<file path="src/rtl/program_loader_pkg.sv">
// Shared constants and loader state encoding for the instruction-memory program loader.
package program_loader_pkg;

    localparam int DEF_DATA_WIDTH = 32;
    localparam int DEF_BYTE_WIDTH = 8;
    localparam int DEF_ADDR_WIDTH = 10;
    localparam int DEF_MEM_DEPTH  = 1024;

    localparam int LEN_BYTES      = 2;
    localparam int BYTES_PER_WORD = DEF_DATA_WIDTH / DEF_BYTE_WIDTH;

    typedef enum logic [2:0] {
        S_IDLE,
        S_LEN0,
        S_LEN1,
        S_DATA,
        S_WRITE,
        S_CSUM,
        S_DONE,
        S_ERR
    } loader_state_e;

endpackage

</file>
<file path="src/rtl/program_loader_word_assembler.sv">
// Packs accepted stream bytes little-endian into one instruction word; word_full flags the
// byte that completes the word, and word_next already contains that byte.
module program_loader_word_assembler
    import program_loader_pkg::*;
#(
    parameter int DATA_WIDTH = DEF_DATA_WIDTH,
    parameter int BYTE_WIDTH = DEF_BYTE_WIDTH
)(
    input  logic                  clk,
    input  logic                  arst,
    input  logic                  clear,
    input  logic                  byte_en,
    input  logic [BYTE_WIDTH-1:0] byte_in,
    output logic [DATA_WIDTH-1:0] word_next,
    output logic                  word_full
);

    localparam int LANES = DATA_WIDTH / BYTE_WIDTH;
    localparam int CNT_W = $clog2(LANES);

    logic [CNT_W-1:0]                  byte_cnt;
    logic [LANES-1:0][BYTE_WIDTH-1:0]  lanes;
    logic [LANES-1:0][BYTE_WIDTH-1:0]  lanes_nxt;

    always_comb begin
        lanes_nxt = lanes;
        if (byte_en) begin
            lanes_nxt[byte_cnt] = byte_in;
        end
    end

    assign word_next = lanes_nxt;
    assign word_full = byte_en && (byte_cnt == CNT_W'(LANES - 1));

    always_ff @(posedge clk or posedge arst) begin
        if (arst) begin
            byte_cnt <= '0;
            lanes    <= '0;
        end else if (clear) begin
            byte_cnt <= '0;
        end else if (byte_en) begin
            lanes    <= lanes_nxt;
            byte_cnt <= byte_cnt + 1'b1;
        end
    end

endmodule

</file>
<file path="src/rtl/program_loader.sv">
// Host byte-stream loader: writes a length-prefixed image into instruction memory and holds
// the core until done. Define PROGRAM_LOADER_CHECKSUM_EN to require a trailing XOR checksum byte.
//
// state   | meaning
// IDLE    | after reset, waiting for start
// LEN0    | accept word-count low byte
// LEN1    | accept word-count high byte, range check
// DATA    | accept data bytes into the word assembler
// WRITE   | one-cycle instruction-memory write strobe
// CSUM    | accept and compare checksum byte
// DONE    | image complete, core released
// ERR     | load aborted, core held
module program_loader
    import program_loader_pkg::*;
#(
    parameter int DATA_WIDTH = DEF_DATA_WIDTH,
    parameter int ADDR_WIDTH = DEF_ADDR_WIDTH,
    parameter int BYTE_WIDTH = DEF_BYTE_WIDTH,
    parameter int MEM_DEPTH  = DEF_MEM_DEPTH
)(
    input  logic                  clk,
    input  logic                  arst,
    input  logic                  start,
    input  logic [BYTE_WIDTH-1:0] byte_in,
    input  logic                  byte_valid,
    output logic                  byte_ready,
    output logic [ADDR_WIDTH-1:0] wr_addr,
    output logic [DATA_WIDTH-1:0] wr_data,
    output logic                  wr_en,
    output logic                  core_hold,
    output logic                  done,
    output logic                  error
);

    localparam int LANES      = DATA_WIDTH / BYTE_WIDTH;
    localparam int LEN_W      = LEN_BYTES * BYTE_WIDTH;
    localparam int WORD_SHIFT = $clog2(LANES);
    localparam logic [LEN_W-1:0] MAX_WORDS = LEN_W'(MEM_DEPTH / LANES);

`ifdef PROGRAM_LOADER_CHECKSUM_EN
    localparam loader_state_e IMAGE_END = S_CSUM;
`else
    localparam loader_state_e IMAGE_END = S_DONE;
`endif

    loader_state_e         state, state_nxt;
    logic [BYTE_WIDTH-1:0] len_lo;
    logic [LEN_W-1:0]      len_value, word_count, word_index;
    logic                  load_start, data_accept, word_full, last_word;
    logic [DATA_WIDTH-1:0] word_next;
`ifdef PROGRAM_LOADER_CHECKSUM_EN
    logic [BYTE_WIDTH-1:0] csum;
`endif

    assign byte_ready  = state inside {S_LEN0, S_LEN1, S_DATA, S_CSUM};
    assign data_accept = byte_valid && byte_ready && (state == S_DATA);
    assign len_value   = {byte_in, len_lo};
    assign last_word   = (word_index + 1'b1) == word_count;
    assign load_start  = start && (state inside {S_IDLE, S_DONE, S_ERR});

    program_loader_word_assembler #(
        .DATA_WIDTH (DATA_WIDTH),
        .BYTE_WIDTH (BYTE_WIDTH)
    ) u_word_assembler (
        .clk       (clk),
        .arst      (arst),
        .clear     (load_start),
        .byte_en   (data_accept),
        .byte_in   (byte_in),
        .word_next (word_next),
        .word_full (word_full)
    );

    always_ff @(posedge clk or posedge arst) begin
        if (arst) begin
            state <= S_IDLE;
        end else begin
            state <= state_nxt;
        end
    end

    always_comb begin
        state_nxt = state;
        wr_en     = 1'b0;
        core_hold = 1'b1;
        done      = 1'b0;
        error     = 1'b0;
        case (state)
            S_IDLE:  if (load_start) state_nxt = S_LEN0;
            S_LEN0:  if (byte_valid) state_nxt = S_LEN1;
            S_LEN1: begin
                if (byte_valid) begin
                    if (len_value == '0)            state_nxt = IMAGE_END;
                    else if (len_value > MAX_WORDS) state_nxt = S_ERR;
                    else                            state_nxt = S_DATA;
                end
            end
            S_DATA:  if (word_full) state_nxt = S_WRITE;
            S_WRITE: begin
                wr_en     = 1'b1;
                state_nxt = last_word ? IMAGE_END : S_DATA;
            end
`ifdef PROGRAM_LOADER_CHECKSUM_EN
            S_CSUM:  if (byte_valid) state_nxt = (byte_in == csum) ? S_DONE : S_ERR;
`endif
            S_DONE: begin
                core_hold = 1'b0;
                done      = 1'b1;
                if (load_start) state_nxt = S_LEN0;
            end
            S_ERR: begin
                error = 1'b1;
                if (load_start) state_nxt = S_LEN0;
            end
            default: state_nxt = S_IDLE;
        endcase
    end

    // Address/data are captured with the completing byte so they are stable throughout WRITE
    // and keep their last value afterwards.
    always_ff @(posedge clk or posedge arst) begin
        if (arst) begin
            len_lo     <= '0;
            word_count <= '0;
            word_index <= '0;
            wr_addr    <= '0;
            wr_data    <= '0;
        end else begin
            if (load_start) word_index <= '0;
            else if (state == S_WRITE) word_index <= word_index + 1'b1;
            if (state == S_LEN0 && byte_valid) len_lo <= byte_in;
            if (state == S_LEN1 && byte_valid) word_count <= len_value;
            if (word_full) begin
                wr_addr <= ADDR_WIDTH'(word_index) << WORD_SHIFT;
                wr_data <= word_next;
            end
        end
    end

`ifdef PROGRAM_LOADER_CHECKSUM_EN
    always_ff @(posedge clk or posedge arst) begin
        if (arst) begin
            csum <= '0;
        end else if (load_start) begin
            csum <= '0;
        end else if (data_accept) begin
            csum <= csum ^ byte_in;
        end
    end
`endif

endmodule
</file>
<file path="config.mk">
export PLATFORM = asap7
export DESIGN_NAME = program_loader
export DESIGN_NICKNAME = d
export VERILOG_FILES = /design/src/rtl/program_loader_pkg.sv /design/src/rtl/program_loader_word_assembler.sv /design/src/rtl/program_loader.sv
export SDC_FILE = /design/constraint.sdc
export NUM_CORES = 1
export LEC_CHECK = 0
export BUFFER_PORTS_ARGS = -buffer_cell BUFx4_ASAP7_75t_R
export CAP_MARGIN = 15
export CORE_UTILIZATION = 35
export CORNER = WC
export DETAILED_ROUTE_END_ITERATION = 16
export GPL_ROUTABILITY_DRIVEN = 0
export HOLD_SLACK_MARGIN = 12.0
export SLEW_MARGIN = 20
export SYNTH_ARGS = -nofsm -noshare
export SYNTH_HDL_FRONTEND = slang
export SYNTH_SLANG_ARGS = --single-unit
</file>
<file path="constraint.sdc">
# times in ps, capacitances in fF
create_clock -name clk -period 575 [get_ports clk]
set_input_delay 28.75 -clock clk [delete_from_list [all_inputs] [get_ports clk]]
set_output_delay 28.75 -clock clk [all_outputs]
set_load 2 [all_outputs]
</file>
<file path="asap7_excerpts/config.mk">
# Excerpt of asap7/config.mk
# A value set with ?= is a default, which the design's own settings replace.
export DONT_USE_CELLS          = *x1p*_ASAP7* *xp*_ASAP7*
export DONT_USE_CELLS          += SDF* ICG*
export MIN_ROUTING_LAYER       ?= M2
export MIN_CLK_ROUTING_LAYER   ?= M4
export MAX_ROUTING_LAYER       ?= M7
</file>
<file path="asap7_excerpts/tech.lef">
# Excerpt of asap7/lef/asap7_tech_1x_201209.lef
LAYER M2
  TYPE ROUTING ;
  DIRECTION HORIZONTAL ;
  WIDTH 0.018 ;
  PITCH 0.045 0.036 ;
END M2
LAYER M3
  TYPE ROUTING ;
  DIRECTION VERTICAL ;
  PITCH 0.036 ;
  WIDTH 0.018 ;
END M3
LAYER M4
  TYPE ROUTING ;
  DIRECTION HORIZONTAL ;
  PITCH 0.048 ;
  WIDTH 0.024 ;
END M4
LAYER M5
  TYPE ROUTING ;
  DIRECTION VERTICAL ;
  PITCH 0.048 ;
  WIDTH 0.024 ;
END M5
LAYER M6
  TYPE ROUTING ;
  DIRECTION HORIZONTAL ;
  PITCH 0.064 ;
  WIDTH 0.032 ;
END M6
LAYER M7
  TYPE ROUTING ;
  DIRECTION VERTICAL ;
  PITCH 0.064 ;
  WIDTH 0.032 ;
  TYPE ROUTING ;
  DIRECTION VERTICAL ;
END M7
# Excerpt of asap7/lef/asap7sc7p5t_28_R_1x_220121a.lef
SITE asap7sc7p5t
  CLASS CORE ;
  SIZE 0.054 BY 0.270 ;
END asap7sc7p5t
</file>
<file path="asap7_excerpts/setRC.tcl">
# Excerpt of asap7/setRC.tcl
# kohm/um and fF/um, for estimates until the routed wires are extracted.
set_layer_rc -layer M2 -resistance 4.62311E-02 -capacitance 1.84542E-01
set_layer_rc -layer M3 -resistance 3.63251E-02 -capacitance 1.53955E-01
set_layer_rc -layer M4 -resistance 2.03083E-02 -capacitance 1.89434E-01
set_layer_rc -layer M5 -resistance 1.93005E-02 -capacitance 1.71593E-01
set_layer_rc -layer M6 -resistance 1.18619E-02 -capacitance 1.76146E-01
set_layer_rc -layer M7 -resistance 1.25311E-02 -capacitance 1.47030E-01
set_wire_rc -signal -resistance 3.23151E-02 -capacitance 1.73323E-01
set_wire_rc -clock -resistance 5.13971E-02 -capacitance 1.44549E-01
</file>
<file path="asap7_excerpts/cells.lib">
/* Parts of the Liberty data used for synthesis and timing (excerpt, values as in the source). It
   holds, for a selection of cell families, the type with the most instances after synthesis of the
   first run. Some cells of the worst setup path after synthesis of the first run are included.
   Delay tables are given for some arcs of that path, cut to the rows and columns near its slews and
   loads. Of an arc's conditions, only those that set its delay on the path are kept. Further tables
   are examples, with their first few index points only. Units and nominal conditions, the same in
   each file, are given once. Everything else is left out. */
/* asap7/lib/NLDM/asap7sc7p5t_AO_RVT_SS_nldm_211120.lib.gz */
library (asap7sc7p5t_AO_RVT_SS_nldm_211120) {
  delay_model : table_lookup;
  capacitive_load_unit (1,ff);
  leakage_power_unit : "1pW";
  time_unit : "1ps";
  voltage_unit : "1V";
  nom_temperature : 100;
  nom_voltage : 0.63;
  operating_conditions (PVT_0P63V_100C) {
    process : 1;
    temperature : 100;
    voltage : 0.63;
  }
  lu_table_template (delay_template_7x7_x1) {
    variable_1 : input_net_transition;
    variable_2 : total_output_net_capacitance;
  }
  cell (AO21x2_ASAP7_75t_R) {
    area : 0.10206;
    pin (Y) {
      direction : output;
      function : "(A1 * A2) + (B)";
      timing () {
        related_pin : "A2";
        timing_sense : positive_unate;
        timing_type : combinational;
        cell_rise (delay_template_7x7_x1) {
          index_1 ("20, 40, 80");
          index_2 ("1.44, 2.88, 5.76");
          values ( \
            "34.1196, 39.844, 49.9204", \
            "40.4318, 46.1308, 56.1774", \
            "50.1129, 56.0026, 66.2054" \
          );
        }
      }
    }
    pin (A1) {
      direction : input;
      capacitance : 0.514953;
      rise_capacitance : 0.514953;
      fall_capacitance : 0.508024;
    }
    pin (A2) {
      direction : input;
      capacitance : 0.529686;
      rise_capacitance : 0.529686;
      fall_capacitance : 0.529582;
    }
    pin (B) {
      direction : input;
      capacitance : 0.530288;
      rise_capacitance : 0.526534;
      fall_capacitance : 0.530288;
    }
  }
}
/* asap7/lib/NLDM/asap7sc7p5t_INVBUF_RVT_SS_nldm_220122.lib.gz */
library (asap7sc7p5t_INVBUF_RVT_SS_nldm_211120) {
  lu_table_template (delay_template_7x7_x1) {
    variable_1 : input_net_transition;
    variable_2 : total_output_net_capacitance;
  }
  cell (BUFx6f_ASAP7_75t_R) {
    area : 0.1458;
    pin (Y) {
      direction : output;
      function : "A";
      timing () {
        related_pin : "A";
        timing_sense : positive_unate;
        timing_type : combinational;
        cell_fall (delay_template_7x7_x1) {
          index_1 ("40, 80");
          index_2 ("5.76, 11.52");
          values ( \
            "39.0962, 44.7122", \
            "49.4843, 55.4354" \
          );
        }
      }
    }
    pin (A) {
      direction : input;
      capacitance : 1.11924;
      rise_capacitance : 1.11924;
      fall_capacitance : 1.11802;
    }
  }
}
/* asap7/lib/NLDM/asap7sc7p5t_OA_RVT_SS_nldm_211120.lib.gz */
library (asap7sc7p5t_OA_RVT_SS_nldm_211120) {
  power_lut_template (power_template_7x7_x1) {
    variable_1 : input_transition_time;
    variable_2 : total_output_net_capacitance;
  }
  cell (OA21x2_ASAP7_75t_R) {
    area : 0.10206;
    leakage_power () {
      value : 2495.68;
    }
    pin (Y) {
      direction : output;
      function : "(A1 * B) + (A2 * B)";
      internal_power () {
        related_pin : "B";
        when : "(!A1 * A2)";
        rise_power (power_template_7x7_x1) {
          index_1 ("5, 10, 20");
          index_2 ("1.44, 2.88, 5.76");
          values ( \
            "0.137654, 0.143701, 0.149335", \
            "0.135728, 0.141562, 0.147293", \
            "0.132475, 0.137758, 0.143481" \
          );
        }
      }
    }
    pin (A1) {
      direction : input;
      capacitance : 0.513005;
      rise_capacitance : 0.508331;
      fall_capacitance : 0.513005;
    }
    pin (A2) {
      direction : input;
      capacitance : 0.542924;
      rise_capacitance : 0.542924;
      fall_capacitance : 0.542145;
    }
    pin (B) {
      direction : input;
      capacitance : 0.531608;
      rise_capacitance : 0.531608;
      fall_capacitance : 0.525547;
    }
  }
}
/* asap7/lib/NLDM/asap7sc7p5t_SEQ_RVT_SS_nldm_220123.lib */
library (asap7sc7p5t_SEQ_RVT_SS_nldm_220123) {
  power_lut_template (passive_power_template_7x1) {
    variable_1 : input_transition_time;
  }
  cell (DFFASRHQNx1_ASAP7_75t_R) {
    area : 0.37908;
    leakage_power () {
      value : 4004.39;
    }
    pin (QN) {
      direction : output;
      function : "IQN";
    }
    pin (CLK) {
      direction : input;
      capacitance : 0.433982;
      rise_capacitance : 0.433982;
      fall_capacitance : 0.433396;
      internal_power () {
        when : "(!D * !RESETN * !SETN * !QN)";
        rise_power (passive_power_template_7x1) {
          index_1 ("5, 10, 20");
          values ( \
            "0.212268, 0.210696, 0.208206" \
          );
        }
      }
    }
    pin (D) {
      direction : input;
      capacitance : 0.527811;
      rise_capacitance : 0.527811;
      fall_capacitance : 0.521693;
    }
    pin (RESETN) {
      direction : input;
      capacitance : 0.704025;
      rise_capacitance : 0.704025;
      fall_capacitance : 0.701066;
    }
    pin (SETN) {
      direction : input;
      capacitance : 1.02641;
      rise_capacitance : 1.02641;
      fall_capacitance : 1.0259;
    }
    ff (IQN,IQNN) {
      clear : "!SETN";
      clocked_on : "CLK";
      next_state : "!D";
      preset : "!RESETN";
    }
  }
}
/* asap7/lib/NLDM/asap7sc7p5t_SIMPLE_RVT_SS_nldm_211120.lib.gz */
library (asap7sc7p5t_SIMPLE_RVT_SS_nldm_211120) {
  lu_table_template (delay_template_7x7_x1) {
    variable_1 : input_net_transition;
    variable_2 : total_output_net_capacitance;
  }
  cell (AND3x1_ASAP7_75t_R) {
    area : 0.08748;
    pin (Y) {
      direction : output;
      function : "(A * B * C)";
      timing () {
        related_pin : "A";
        timing_sense : positive_unate;
        timing_type : combinational;
        cell_rise (delay_template_7x7_x1) {
          index_1 ("20, 40, 80");
          index_2 ("0.72, 1.44");
          values ( \
            "36.3848, 42.2546", \
            "42.2451, 48.0964", \
            "51.2541, 57.2655" \
          );
        }
      }
    }
    pin (A) {
      direction : input;
      capacitance : 0.548668;
      rise_capacitance : 0.547046;
      fall_capacitance : 0.548668;
    }
    pin (B) {
      direction : input;
      capacitance : 0.511133;
      rise_capacitance : 0.511133;
      fall_capacitance : 0.501984;
    }
    pin (C) {
      direction : input;
      capacitance : 0.510343;
      rise_capacitance : 0.510343;
      fall_capacitance : 0.499426;
    }
  }
  cell (NAND2x1_ASAP7_75t_R) {
    area : 0.08748;
    leakage_power () {
      value : 1019.9;
    }
    pin (Y) {
      direction : output;
      function : "(!A) + (!B)";
    }
    pin (A) {
      direction : input;
      capacitance : 0.924899;
      rise_capacitance : 0.924899;
      fall_capacitance : 0.89242;
    }
    pin (B) {
      direction : input;
      capacitance : 0.924444;
      rise_capacitance : 0.924352;
      fall_capacitance : 0.924444;
    }
  }
  cell (OR4x1_ASAP7_75t_R) {
    area : 0.10206;
    pin (Y) {
      direction : output;
      function : "(A) + (B) + (C) + (D)";
      timing () {
        related_pin : "D";
        timing_sense : positive_unate;
        timing_type : combinational;
        cell_fall (delay_template_7x7_x1) {
          index_1 ("10, 20, 40");
          index_2 ("1.44, 2.88, 5.76");
          values ( \
            "64.2198, 74.318, 91.0416", \
            "66.0229, 76.118, 92.8381", \
            "69.2171, 79.3043, 96.0238" \
          );
        }
      }
    }
    pin (A) {
      direction : input;
      capacitance : 0.553988;
      rise_capacitance : 0.553988;
      fall_capacitance : 0.55117;
    }
    pin (B) {
      direction : input;
      capacitance : 0.50988;
      rise_capacitance : 0.503481;
      fall_capacitance : 0.50988;
    }
    pin (C) {
      direction : input;
      capacitance : 0.505853;
      rise_capacitance : 0.497947;
      fall_capacitance : 0.505853;
    }
    pin (D) {
      direction : input;
      capacitance : 0.524946;
      rise_capacitance : 0.515291;
      fall_capacitance : 0.524946;
    }
  }
  cell (XNOR2x1_ASAP7_75t_R) {
    area : 0.17496;
    pin (Y) {
      direction : output;
      function : "(A * B) + (!A * !B)";
      timing () {
        related_pin : "A";
        timing_sense : negative_unate;
        timing_type : combinational;
        when : "!B";
        cell_rise (delay_template_7x7_x1) {
          index_1 ("40, 80, 160");
          index_2 ("0.72, 1.44");
          values ( \
            "24.4234, 30.1153", \
            "31.3503, 38.6115", \
            "40.5267, 50.0814" \
          );
        }
      }
    }
    pin (A) {
      direction : input;
      capacitance : 1.3931;
      rise_capacitance : 1.38115;
      fall_capacitance : 1.3931;
    }
    pin (B) {
      direction : input;
      capacitance : 1.40192;
      rise_capacitance : 1.39616;
      fall_capacitance : 1.40192;
    }
  }
}
</file>
# [Cells and area after synthesis of the first run, for the excerpt's cell types]
[synth_cell_usage] cell="DFFASRHQNx1" n=109 area_um2=41.320
[synth_cell_usage] cell="OA21x2" n=93 area_um2=9.492
[synth_cell_usage] cell="NAND2x1" n=91 area_um2=7.961
[synth_cell_usage] cell="AND3x1" n=12 area_um2=1.050
[synth_cell_usage] cell="OR4x1" n=9 area_um2=0.919
[synth_cell_usage] cell="XNOR2x1" n=3 area_um2=0.525
[synth_cell_usage] cell="BUFx6f" n=2 area_um2=0.292
[synth_cell_usage] cell="AO21x2" n=1 area_um2=0.102
[synth_cell_usage] cell="other types (26)" n=221 area_um2=19.144
[synth_cell_usage] cell="all cells" n=541 area_um2=80.802

# [Slew, load and delay along the worst setup path after synthesis of the first run]
# No wires, ideal clock.
[synth_path_start] path_kind="flip-flop to flip-flop" launch_clock_arrival_ps=0.0
[synth_arcs] cell="DFFASRHQNx1" arc="CLK->QN" edges="rise->fall" in_slew_ps=0.0 load_fF=1.12 arc_delay_ps=83.7
[synth_arcs] cell="BUFx6f" arc="A->Y" edges="fall->fall" in_slew_ps=40.5 load_fF=5.98 arc_delay_ps=39.4
[synth_arcs] cell="OR4x1" arc="D->Y" edges="fall->fall" in_slew_ps=18.0 load_fF=3.35 arc_delay_ps=78.5
[synth_arcs] cell="OR2x2" arc="A->Y" edges="fall->fall" in_slew_ps=49.3 load_fF=3.34 arc_delay_ps=52.8
[synth_arcs] cell="OR4x1" arc="D->Y" edges="fall->fall" in_slew_ps=27.5 load_fF=2.79 arc_delay_ps=76.7
[synth_arcs] cell="XNOR2x1" arc="A->Y" edges="fall->rise" in_slew_ps=44.1 load_fF=0.55 arc_delay_ps=23.7
[synth_arcs] cell="AND3x1" arc="A->Y" edges="rise->rise" in_slew_ps=28.4 load_fF=0.87 arc_delay_ps=40.1
[synth_arcs] cell="AND5x2" arc="E->Y" edges="rise->rise" in_slew_ps=22.4 load_fF=1.65 arc_delay_ps=63.0
[synth_arcs] cell="AO21x2" arc="A2->Y" edges="rise->rise" in_slew_ps=27.2 load_fF=0.53 arc_delay_ps=32.8
[synth_capture] arrival_ps=490.7 t_required_ps=540.9 path_slack_ps=50.2

==> results of run 1 <==
==> cell type report <==
class	instances	area, um^2	share of cell area [%]
Multi-Input combinational cell	331	33.77	34.92
Sequential cell	109	41.32	42.73
Clock buffer	10	1.094	1.131
Tap cell	110	3.208	3.317
Inverter	61	2.726	2.820
Tie cell	111	4.855	5.021
Timing Repair Buffer	100	9.054	9.364
Clock inverter	6	0.6707	0.6936
==> worst min path at each step <==
stage	end	slack, ps	depth (start not counted)
after floorplan	len_lo[1]	44	1
after global placement	word_count[7]	89	1
after detailed placement	word_count[7]	89	1
after CTS	wr_data[28]	16	4
after global routing	wr_data[30]	14	4
final	wr_data[30]	20	4
==> cell families (layout without fill, tap and decap cells) <==
kind of cell             after synthesis  in the layout
buffers and inverters                 99            177
adder cells (fa/ha/maj)                1              1
flip-flops                           109            109
XOR/XNOR                              24             24
other                                  2            111
AO/OA/AOI/OAI                        138            138
AND/OR/NAND/NOR                      168            168
==> placed cells by master, fill, tap and decap left out, drive strengths merged <==
master,synthesis,final
AND3,12,12
TIEHI,1,109
AO32,3,3
OA21,93,93
DFFASRHQN,109,109
MAJ,1,1
AND2,11,11
AOI21,7,7
OAI22,2,2
OA211,5,5
OR5,1,1
INV,61,67
OR4,9,9
NAND2,91,91
NAND3,1,1
BUF,38,110
AND4,2,2
XNOR2,20,20
OR3,16,16
AND5,3,3
OAI21,13,13
NOR2,7,7
XOR2,4,4
OR2,15,15
TIELO,1,2
AO21,15,15
==> metrics by stage <==
stage | cell area, um^2 | utilization [%] | hold slack (ps) | instances
floorplan | 85.57 | - | 43.60 | 650
global placement | 93.18 | 41.50 | 88.53 | 798
detailed placement | 93.18 | 41.50 | 89.24 | 798
CTS | 96.33 | 42.90 | 15.67 | 833
global route | 96.69 | 43.06 | 13.82 | 838
finish | 96.69 | 43.06 | 20.18 | 838
==> flip-flops by register name, indices dropped and copies added, names as in the netlist <==
name	flops
len_lo	8
state	3
u_word_assembler.byte_cnt	2
u_word_assembler.lanes	24
word_count	16
word_index	16
wr_addr	8
wr_data	32
==> cell usage after synthesis, types with 2 or more instances <==
master	instances	area, um^2
AO32x1	3	0.3499
XNOR2x1	3	0.5249
OA21x2	93	9.492
AO21x1	14	1.225
BUFx6f	2	0.2916
OR3x1	16	1.400
XOR2x2	4	0.6415
AOI21x1	7	0.8165
BUFx2	34	2.479
DFFASRHQNx1	109	41.32
AND3x1	12	1.050
OR4x1	9	0.9185
BUFx3	2	0.1750
AND4x1	2	0.2041
AND2x2	11	0.9623
NAND2x1	91	7.961
XNOR2x2	17	2.726
NOR2x1	6	0.5249
AND5x1	2	0.2333
OAI21x1	13	1.516
OR2x2	14	1.225
OAI22x1	2	0.2916
OA211x2	5	0.5832
INVx1	60	2.624
==> worst register-to-register path, delay by kind of cell, from the launching register on <==
family,cells,stage delay (ps)
AOI/OAI and AO/OA,2,69
xor gates and xnor gates,1,19
DFF,1,126
and+or+nand+nor,4,315
==> power groups by stage <==
stage | clock network (uW) | registers (uW) | logic (uW)
3_5_place_dp | 0 | 336 | 355
3_3_place_gp | 0 | 336 | 352
5_1_grt | 104 | 335 | 377
2_1_floorplan | 0 | 330 | 271
6_report | 95.5 | 330 | 358
4_1_cts | 98.4 | 331 | 360
==> what timing repair did <==
item	4_1_cts	5_1_grt
hold buffers	19	2
hold endpoints to repair	111	2
setup endpoints to repair	0	1
setup buffers	0	3
==> metal layers <==
metal,vias up,share of wire [%],global-route usage [%]
M1,1990,-,-
M2,3033,39,15.56
M3,260,50,13.78
M4,56,6.9,1.915
M5,0,3.8,2.347
M6,0,0,0
M7,-,0,0
==> flow_metrics.env, run 1 <==
export IMPL_status="finished, final reports clean"
export IMPL_finalSetupTns_ps=0
export IMPL_p_per_area_mw_per_mm2=8112
export IMPL_start_util_pct=35.99
export IMPL_ant_nets=0
export IMPL_io_pins=59
export IMPL_overflow=0
export IMPL_cpLargestDelayFamily="simple AND/OR/NAND/NOR gates"
export IMPL_crit_fanout=7
export IMPL_wl_m2_um=633
export IMPL_antenna_cells=0
export IMPL_wirelength_um=1626
export IMPL_ys_seq_area_share_pct=51.14
export IMPL_rows=55
export IMPL_synth_xor_area_share_pct=4.818
export IMPL_ys_ff_latch=109
export IMPL_htree_num_levels=3
export IMPL_vias_per_cell=6.371
export IMPL_p_sw_share_pct=33.92
export IMPL_wl_m3_um=818
export IMPL_p_clk_share_pct=12.2
export IMPL_irDropWorstVdd_mv=1.911
export IMPL_n_fill_cell=1119
export IMPL_ys_types=34
export IMPL_synth_adder_area_share_pct=0.1624
export IMPL_cts_buffer_depth=2
export IMPL_timing_rr_start="word_index[2]"
export IMPL_fmax_mhz=1803
export IMPL_hold_start="byte_in[6]"
export IMPL_p_leak_uw=0.9241
export IMPL_synth_area_um2=80.80
export IMPL_core_area_um2=224.5
export IMPL_yosys_area_share_simple_pct=19.02
export IMPL_cts_resized=0
export IMPL_slew_headroom_pct=32.21
export IMPL_crit_end="state[2]"
export IMPL_wl_per_cell_um=1.940
export IMPL_r2r_slack_ps=20
export IMPL_final_nets=735
export IMPL_required_ps=648
export IMPL_drc=0
export IMPL_totalPowerFinal_uw=784.3
export IMPL_die_y_um=17.19
export IMPL_portBuffers=56
export IMPL_maxCapViolCount=0
export IMPL_async_flop_share_pct=100.0
export IMPL_root_buffer="BUFx4"
export IMPL_skew_ps=8.461
export IMPL_rr_endpoint="state[2]"
export IMPL_path_cells="OR4x1 > OR3x1 > OR2x6 > XNOR2x1 > AO21x1 > AND5x2 > AO21x2"
export IMPL_critPathSlowestCell="DFFASRHQNx1"
export IMPL_p_comb_share_pct=45.7
export IMPL_syn_inst=541
export IMPL_grt_use_total_pct=6.855
export IMPL_internal_power_uw=517.4
export IMPL_timing_critical_path_arrival_ps=627
export IMPL_area_delta_synth_final_pct=19.67
export IMPL_dr_total_vias=5339
export IMPL_synth_compound_area_share_pct=17.79
export IMPL_first_pass_iters=4
export IMPL_startpoint="word_index[2]"
export IMPL_synth_avg_cell_area_um2=0.1494
export IMPL_worst_pin_slew_ps=216.9
export IMPL_period_share_pct=96.48
export IMPL_setup_ws_ps=20.23
export IMPL_wl_m4_um=112
export IMPL_cp_num_cells=7
export IMPL_rsz0062_at_grt="no"
export IMPL_cts_sinks=109
export IMPL_grt_max_degree=52
export IMPL_drv_slew=0
export IMPL_synth_comb_area_leader="simple AND/OR/NAND/NOR gates"
export IMPL_ys_flop_type="DFFASRHQNx1"
export IMPL_setup_viol=0
export IMPL_clk_pin_slew_worst_paths_ps=52
export IMPL_start_kind="flop"
export IMPL_numCtsBuffers=9
export IMPL_min_period_ps=554.8
export IMPL_finalHoldViolations=0
export IMPL_end_kind="flop"
export IMPL_critPathMaxStageDelay_ps=126
export IMPL_cts_tree="done"
export IMPL_hold_class="primary input to flop"
export IMPL_p_switching_uw=266.0
export IMPL_die_area_um2=295.6
export IMPL_clk_latency_ps=102
export IMPL_pwr_share_seq_pct=42.1
export IMPL_r2r_cells=7
export IMPL_drtIter0Drc=110
export IMPL_grt_pass1_wl_um=2619
export IMPL_dp_hpwl_um=1092
export IMPL_path_buf_inv=0
export IMPL_die_w_um=17.19
export IMPL_grt_pass1_vias=5060
export IMPL_setup_worst_path_class="flop to flop"
export IMPL_yosysWarningCount=1
export IMPL_drive_gt1_share_pct=36.68
export IMPL_place_ws_ps=19.48
Note: power is estimated with default switching activity, not from simulation.
==> run 2: changes to the inputs <==
Settings changed: CORE_MARGIN set to 1.5.
Clock period 575 ps to 502 ps, I/O delays scaled along.
==> flow_metrics.env, run 2 (synthesis gave the netlist of run 1 again) <==
export IMPL_grt_pass1_vias=4884
export IMPL_overflow=0
export IMPL_final_nets=758
export IMPL_clk_latency_ps=101
export IMPL_finalInstanceArea_um2=99.17
export IMPL_rsz0062_at_grt="yes"
export IMPL_min_period_ps=498.1
export IMPL_required_ps=575
export IMPL_rows=55
export IMPL_start_kind="flop"
export IMPL_vias_per_cell=6.278
export IMPL_io_pins=59
export IMPL_setup_worst_path_class="flop to flop"
export IMPL_antenna_cells=0
export IMPL_dr_total_vias=5405
export IMPL_dp_hpwl_um=1143
export IMPL_area_delta_synth_final_pct=22.74
export IMPL_cts_sinks=109
export IMPL_period_share_pct=99.23
export IMPL_wl_m3_um=855
export IMPL_cts_tree="done"
export IMPL_largest_reg_flops=32
export IMPL_p_leak_uw=0.9683
export IMPL_wl_per_cell_um=1.938
export IMPL_core_area_um2=225.3
export IMPL_drv_slew=0
export IMPL_setup_ws_ps=3.860
export IMPL_regMostFlops="wr_data"
export IMPL_maxCapViolCount=0
export IMPL_finalHoldViolations=0
export IMPL_htree_num_levels=3
export IMPL_wl_m2_um=657
export IMPL_root_buffer="BUFx4"
export IMPL_place_area_um2=94.32
export IMPL_slew_headroom_pct=31.79
export IMPL_die_w_um=18.19
export IMPL_grt_use_total_pct=6.179
export IMPL_grt_pass1_wl_um=2583
export IMPL_die_y_um=18.19
export IMPL_layout_common_cells="109 x DFFASRHQNx1, 109 x TIEHIx1, 93 x OA21x2, 90 x NAND2x1, 65 x BUFx4"
export IMPL_totalPowerFinal_uw=909.5
export IMPL_end_kind="flop"
export IMPL_irDropWorstVdd_mv=2.491
export IMPL_wirelength_um=1669
export IMPL_top_regs="wr_data x32, u_word_assembler.lanes x24"
export IMPL_cts_buffer_depth=2
export IMPL_grt_max_degree=49
export IMPL_drtIter0Drc=133
export IMPL_hold_class="primary input to flop"
export IMPL_drc=0
export IMPL_start_util_pct=35.86
export IMPL_portBuffers=56
export IMPL_ant_nets=0
export IMPL_crit_fanout=7
export IMPL_wl_m4_um=113
export IMPL_skew_ps=7.912
export IMPL_fmax_mhz=2007
export IMPL_drive_gt1_share_pct=38.88
export IMPL_place_inst=812
export IMPL_clk_pin_slew_worst_paths_ps=50
export IMPL_status="finished, final reports clean"
export IMPL_worst_pin_slew_ps=218.3
export IMPL_place_ws_ps=-7.535
export IMPL_fin_cells=861
export IMPL_die_area_um2=331.0
export IMPL_setup_viol=0
export IMPL_numCtsBuffers=9
export IMPL_p_per_area_mw_per_mm2=9170
export IMPL_timing_critical_path_arrival_ps=571
export IMPL_first_pass_iters=4
export IMPL_n_fill_cell=1118
run 2: critical path: stages, from the launching register on:
cell         delay, ps
DFFASRHQNx1        110
BUFx3               50
OR3x1               50
OR3x1               48
NAND2x1             19
AO32x1              37
AND5x1              62
AND5x2              61
AO21x2              34
run 2: timing repair:
item	4_1_cts	5_1_grt
endpoints found under the setup margin	3	2
gates cloned	0	0
hold buffers	19	9
setup buffers	2	3
gates resized for setup	3	3
pin swaps	1	4
hold endpoints to repair	109	11
run 2: layer usage:
metal	part of all wire, %	track usage (%)	vias up
M6	0	0	0
M3	51	12.53	241
M4	6.8	2.252	51
M7	0	0	-
M1	-	-	2033
M2	39	13.89	3080
M5	2.6	1.498	0
run 2: layout make-up:
| cell class | instances | area (um^2) | share of cell area (%) |
|---|---|---|---|
| tie cells | 111 | 4.855 | 4.896 |
| inverters | 61 | 2.741 | 2.764 |
| repair buffers | 123 | 10.89 | 10.98 |
| clock buffers | 11 | 1.327 | 1.338 |
| clock inverters | 5 | 0.9914 | 0.9997 |
| multi-input cells | 331 | 33.84 | 34.12 |
| flip-flops and latches | 109 | 41.32 | 41.66 |
| well taps | 110 | 3.208 | 3.234 |
run 2: worst paths after layout:
check                              startpoint  slack [ps]  depth (start not counted)       endpoint
worst max-delay path            word_index[0]           4                          8       state[2]
worst min-delay path               byte_in[0]          21                          4    wr_data[24]
worst max register to register  word_index[0]           4                          8       state[2]
worst min register to register  word_count[7]          86                          1  word_count[7]
max in group asynchronous                arst         298                          6    wr_data[29]
min in group asynchronous                arst          36                          5     wr_addr[2]
run 2: metrics by stage:
step                      TNS (ps)  util (%)  hold WS [ps]
after detailed placement    -7.535     41.86         78.95
after CTS                        0     43.58         14.00
after global placement           0     41.86         79.27
after global routing        -3.449     44.01         12.96
final                            0     44.01         20.66
after floorplan             -5.856         -         39.95
run 2: report_power, final:
| group | leakage, uW | switching (uW) | internal, uW |
|---|---|---|---|
| logic | 0.654 | 182 | 234 |
| registers | 0.281 | 53.1 | 323 |
| clock network | 0.0333 | 71.5 | 44.8 |
==> run 3: changes to the inputs <==
Settings changed: BUFFER_PORTS_ARGS -buffer_cell BUFx4_ASAP7_75t_R to unset, CTS_CLUSTER_DIAMETER set to 50, DONT_BUFFER_PORTS set to 1, SLEW_MARGIN 20 to 25.
==> flow_metrics.env, run 3 (synthesis gave the netlist of run 1 again) <==
export IMPL_status="finished, final reports clean"
export IMPL_root_buffer="BUFx4"
export IMPL_rsz0062_at_grt="no"
export IMPL_drive_gt1_share_pct=36.11
export IMPL_portBuffers=0
export IMPL_worst_pin_slew_ps=215.8
export IMPL_totalPowerFinal_uw=852.5
export IMPL_antenna_cells=0
export IMPL_hold_class="primary input to async pin"
export IMPL_drv_slew=0
export IMPL_p_per_area_mw_per_mm2=8957
export IMPL_irDropWorstVdd_mv=2.539
export IMPL_grt_max_degree=56
export IMPL_clk_pin_slew_worst_paths_ps=48
export IMPL_timing_critical_path_arrival_ps=569
export IMPL_r2r_cells=8
export IMPL_end_kind="flop"
export IMPL_r2r_slack_ps=8
export IMPL_final_nets=727
export IMPL_start_kind="flop"
export IMPL_required_ps=576
export IMPL_numCtsBuffers=9
export IMPL_maxCapViolCount=0
export IMPL_crit_end="state[2]"
export IMPL_drc=0
export IMPL_rows=55
export IMPL_slew_headroom_pct=32.57
export IMPL_top_regs="wr_data x32, u_word_assembler.lanes x24"
export IMPL_dp_hpwl_um=1137
export IMPL_drtIter0Drc=102
export IMPL_rr_endpoint="state[2]"
export IMPL_finalHoldViolations=0
export IMPL_ant_nets=0
export IMPL_grt_pass1_vias=4832
export IMPL_wl_per_cell_um=2.060
export IMPL_wirelength_um=1710
export IMPL_largest_reg_flops=32
export IMPL_setup_worst_path_class="flop to flop"
export IMPL_grt_use_total_pct=6.363
export IMPL_overflow=0
export IMPL_setup_viol=0
export IMPL_startpoint="word_index[0]"
export IMPL_die_area_um2=331.0
export IMPL_dr_total_vias=5315
export IMPL_cts_buffer_depth=2
export IMPL_area_delta_synth_final_pct=17.79
export IMPL_min_period_ps=494.4
export IMPL_start_util_pct=35.86
export IMPL_regMostFlops="wr_data"
export IMPL_clk_latency_ps=101
export IMPL_cts_tree="done"
export IMPL_die_y_um=18.19
export IMPL_die_w_um=18.19
export IMPL_cts_sinks=109
export IMPL_crit_fanout=3
export IMPL_core_area_um2=225.3
export IMPL_htree_num_levels=3
export IMPL_layout_common_cells="109 x DFFASRHQNx1, 109 x TIEHIx1, 93 x OA21x2, 91 x NAND2x1, 82 x BUFx2"
export IMPL_fmax_mhz=2023
export IMPL_timing_rr_start="word_index[0]"
export IMPL_first_pass_iters=3
export IMPL_skew_ps=8.031
export IMPL_hold_slack_ps=17.98
export IMPL_grt_pass1_wl_um=2631
export IMPL_p_leak_uw=0.8984
export IMPL_io_pins=59
export IMPL_vias_per_cell=6.404
export IMPL_period_share_pct=98.49
run 3: where the power goes:
part	switching, uW	internal [uW]
combinational	176	186
sequential	53.5	323
clock	68.6	43.6
total	298	553
run 3: area by class of cell:
class	count	area, um^2
Clock buffer	12	1.371
Clock inverter	4	0.4666
Fill cell	1104	130.2
Inverter	61	2.741
Multi-Input combinational cell	331	34.03
Sequential cell	109	41.32
Tap cell	110	3.208
Tie cell	111	4.855
Timing Repair Buffer	92	7.188
run 3: per-stage QoR:
step                TNS, ps  std cells  setup slack, ps  util (%)  instance area [um^2]
floorplan            -5.856        650           -5.856         -                 85.58
global placement          0        759           0.1953     39.41                 88.81
detailed placement   -8.761        759           -8.761     39.41                 88.81
CTS                       0        828            1.026     42.10                 94.86
global route              0        830           0.1452     42.24                 95.18
finish                    0        830            7.592     42.24                 95.18
run 3: critical path, cell delays in order, from the launching register on:
cell         delay, ps
DFFASRHQNx1        106
BUFx6f              37
OR5x1               76
OR2x2               47
NAND2x1             20
OA21x2              33
AND5x2              61
AND5x2              53
AO21x2              34
run 3: worst min path at each step:
stage | start | end | slack, ps
final | arst | wr_data[17] | 18
after global placement | byte_in[5] | u_word_assembler.lanes[21] | 41
after global routing | arst | wr_data[16] | 14
after floorplan | byte_in[1] | len_lo[1] | 40
after detailed placement | byte_in[5] | u_word_assembler.lanes[21] | 41
after CTS | byte_in[6] | wr_data[30] | 15
run 3: repair_timing:
action	in CTS	in global routing
endpoints found under the hold margin	148	1
setup buffers	5	1
hold buffers	48	1
pin swaps	4	4
cloned	0	0
setup endpoints to repair	2	1
run 3: layer usage:
| metal | global-route usage, % | share of wire [%] | up-vias | wire [um] |
|---|---|---|---|---|
| M7 | 0 | 0 | - | 0 |
| M6 | 0 | 0 | 0 | 0 |
| M2 | 14.33 | 38 | 3043 | 657 |
| M4 | 2.443 | 8.8 | 47 | 151 |
| M5 | 1.400 | 2.4 | 0 | 41 |
| M1 | - | - | 1973 | - |
| M3 | 12.90 | 50 | 252 | 859 |
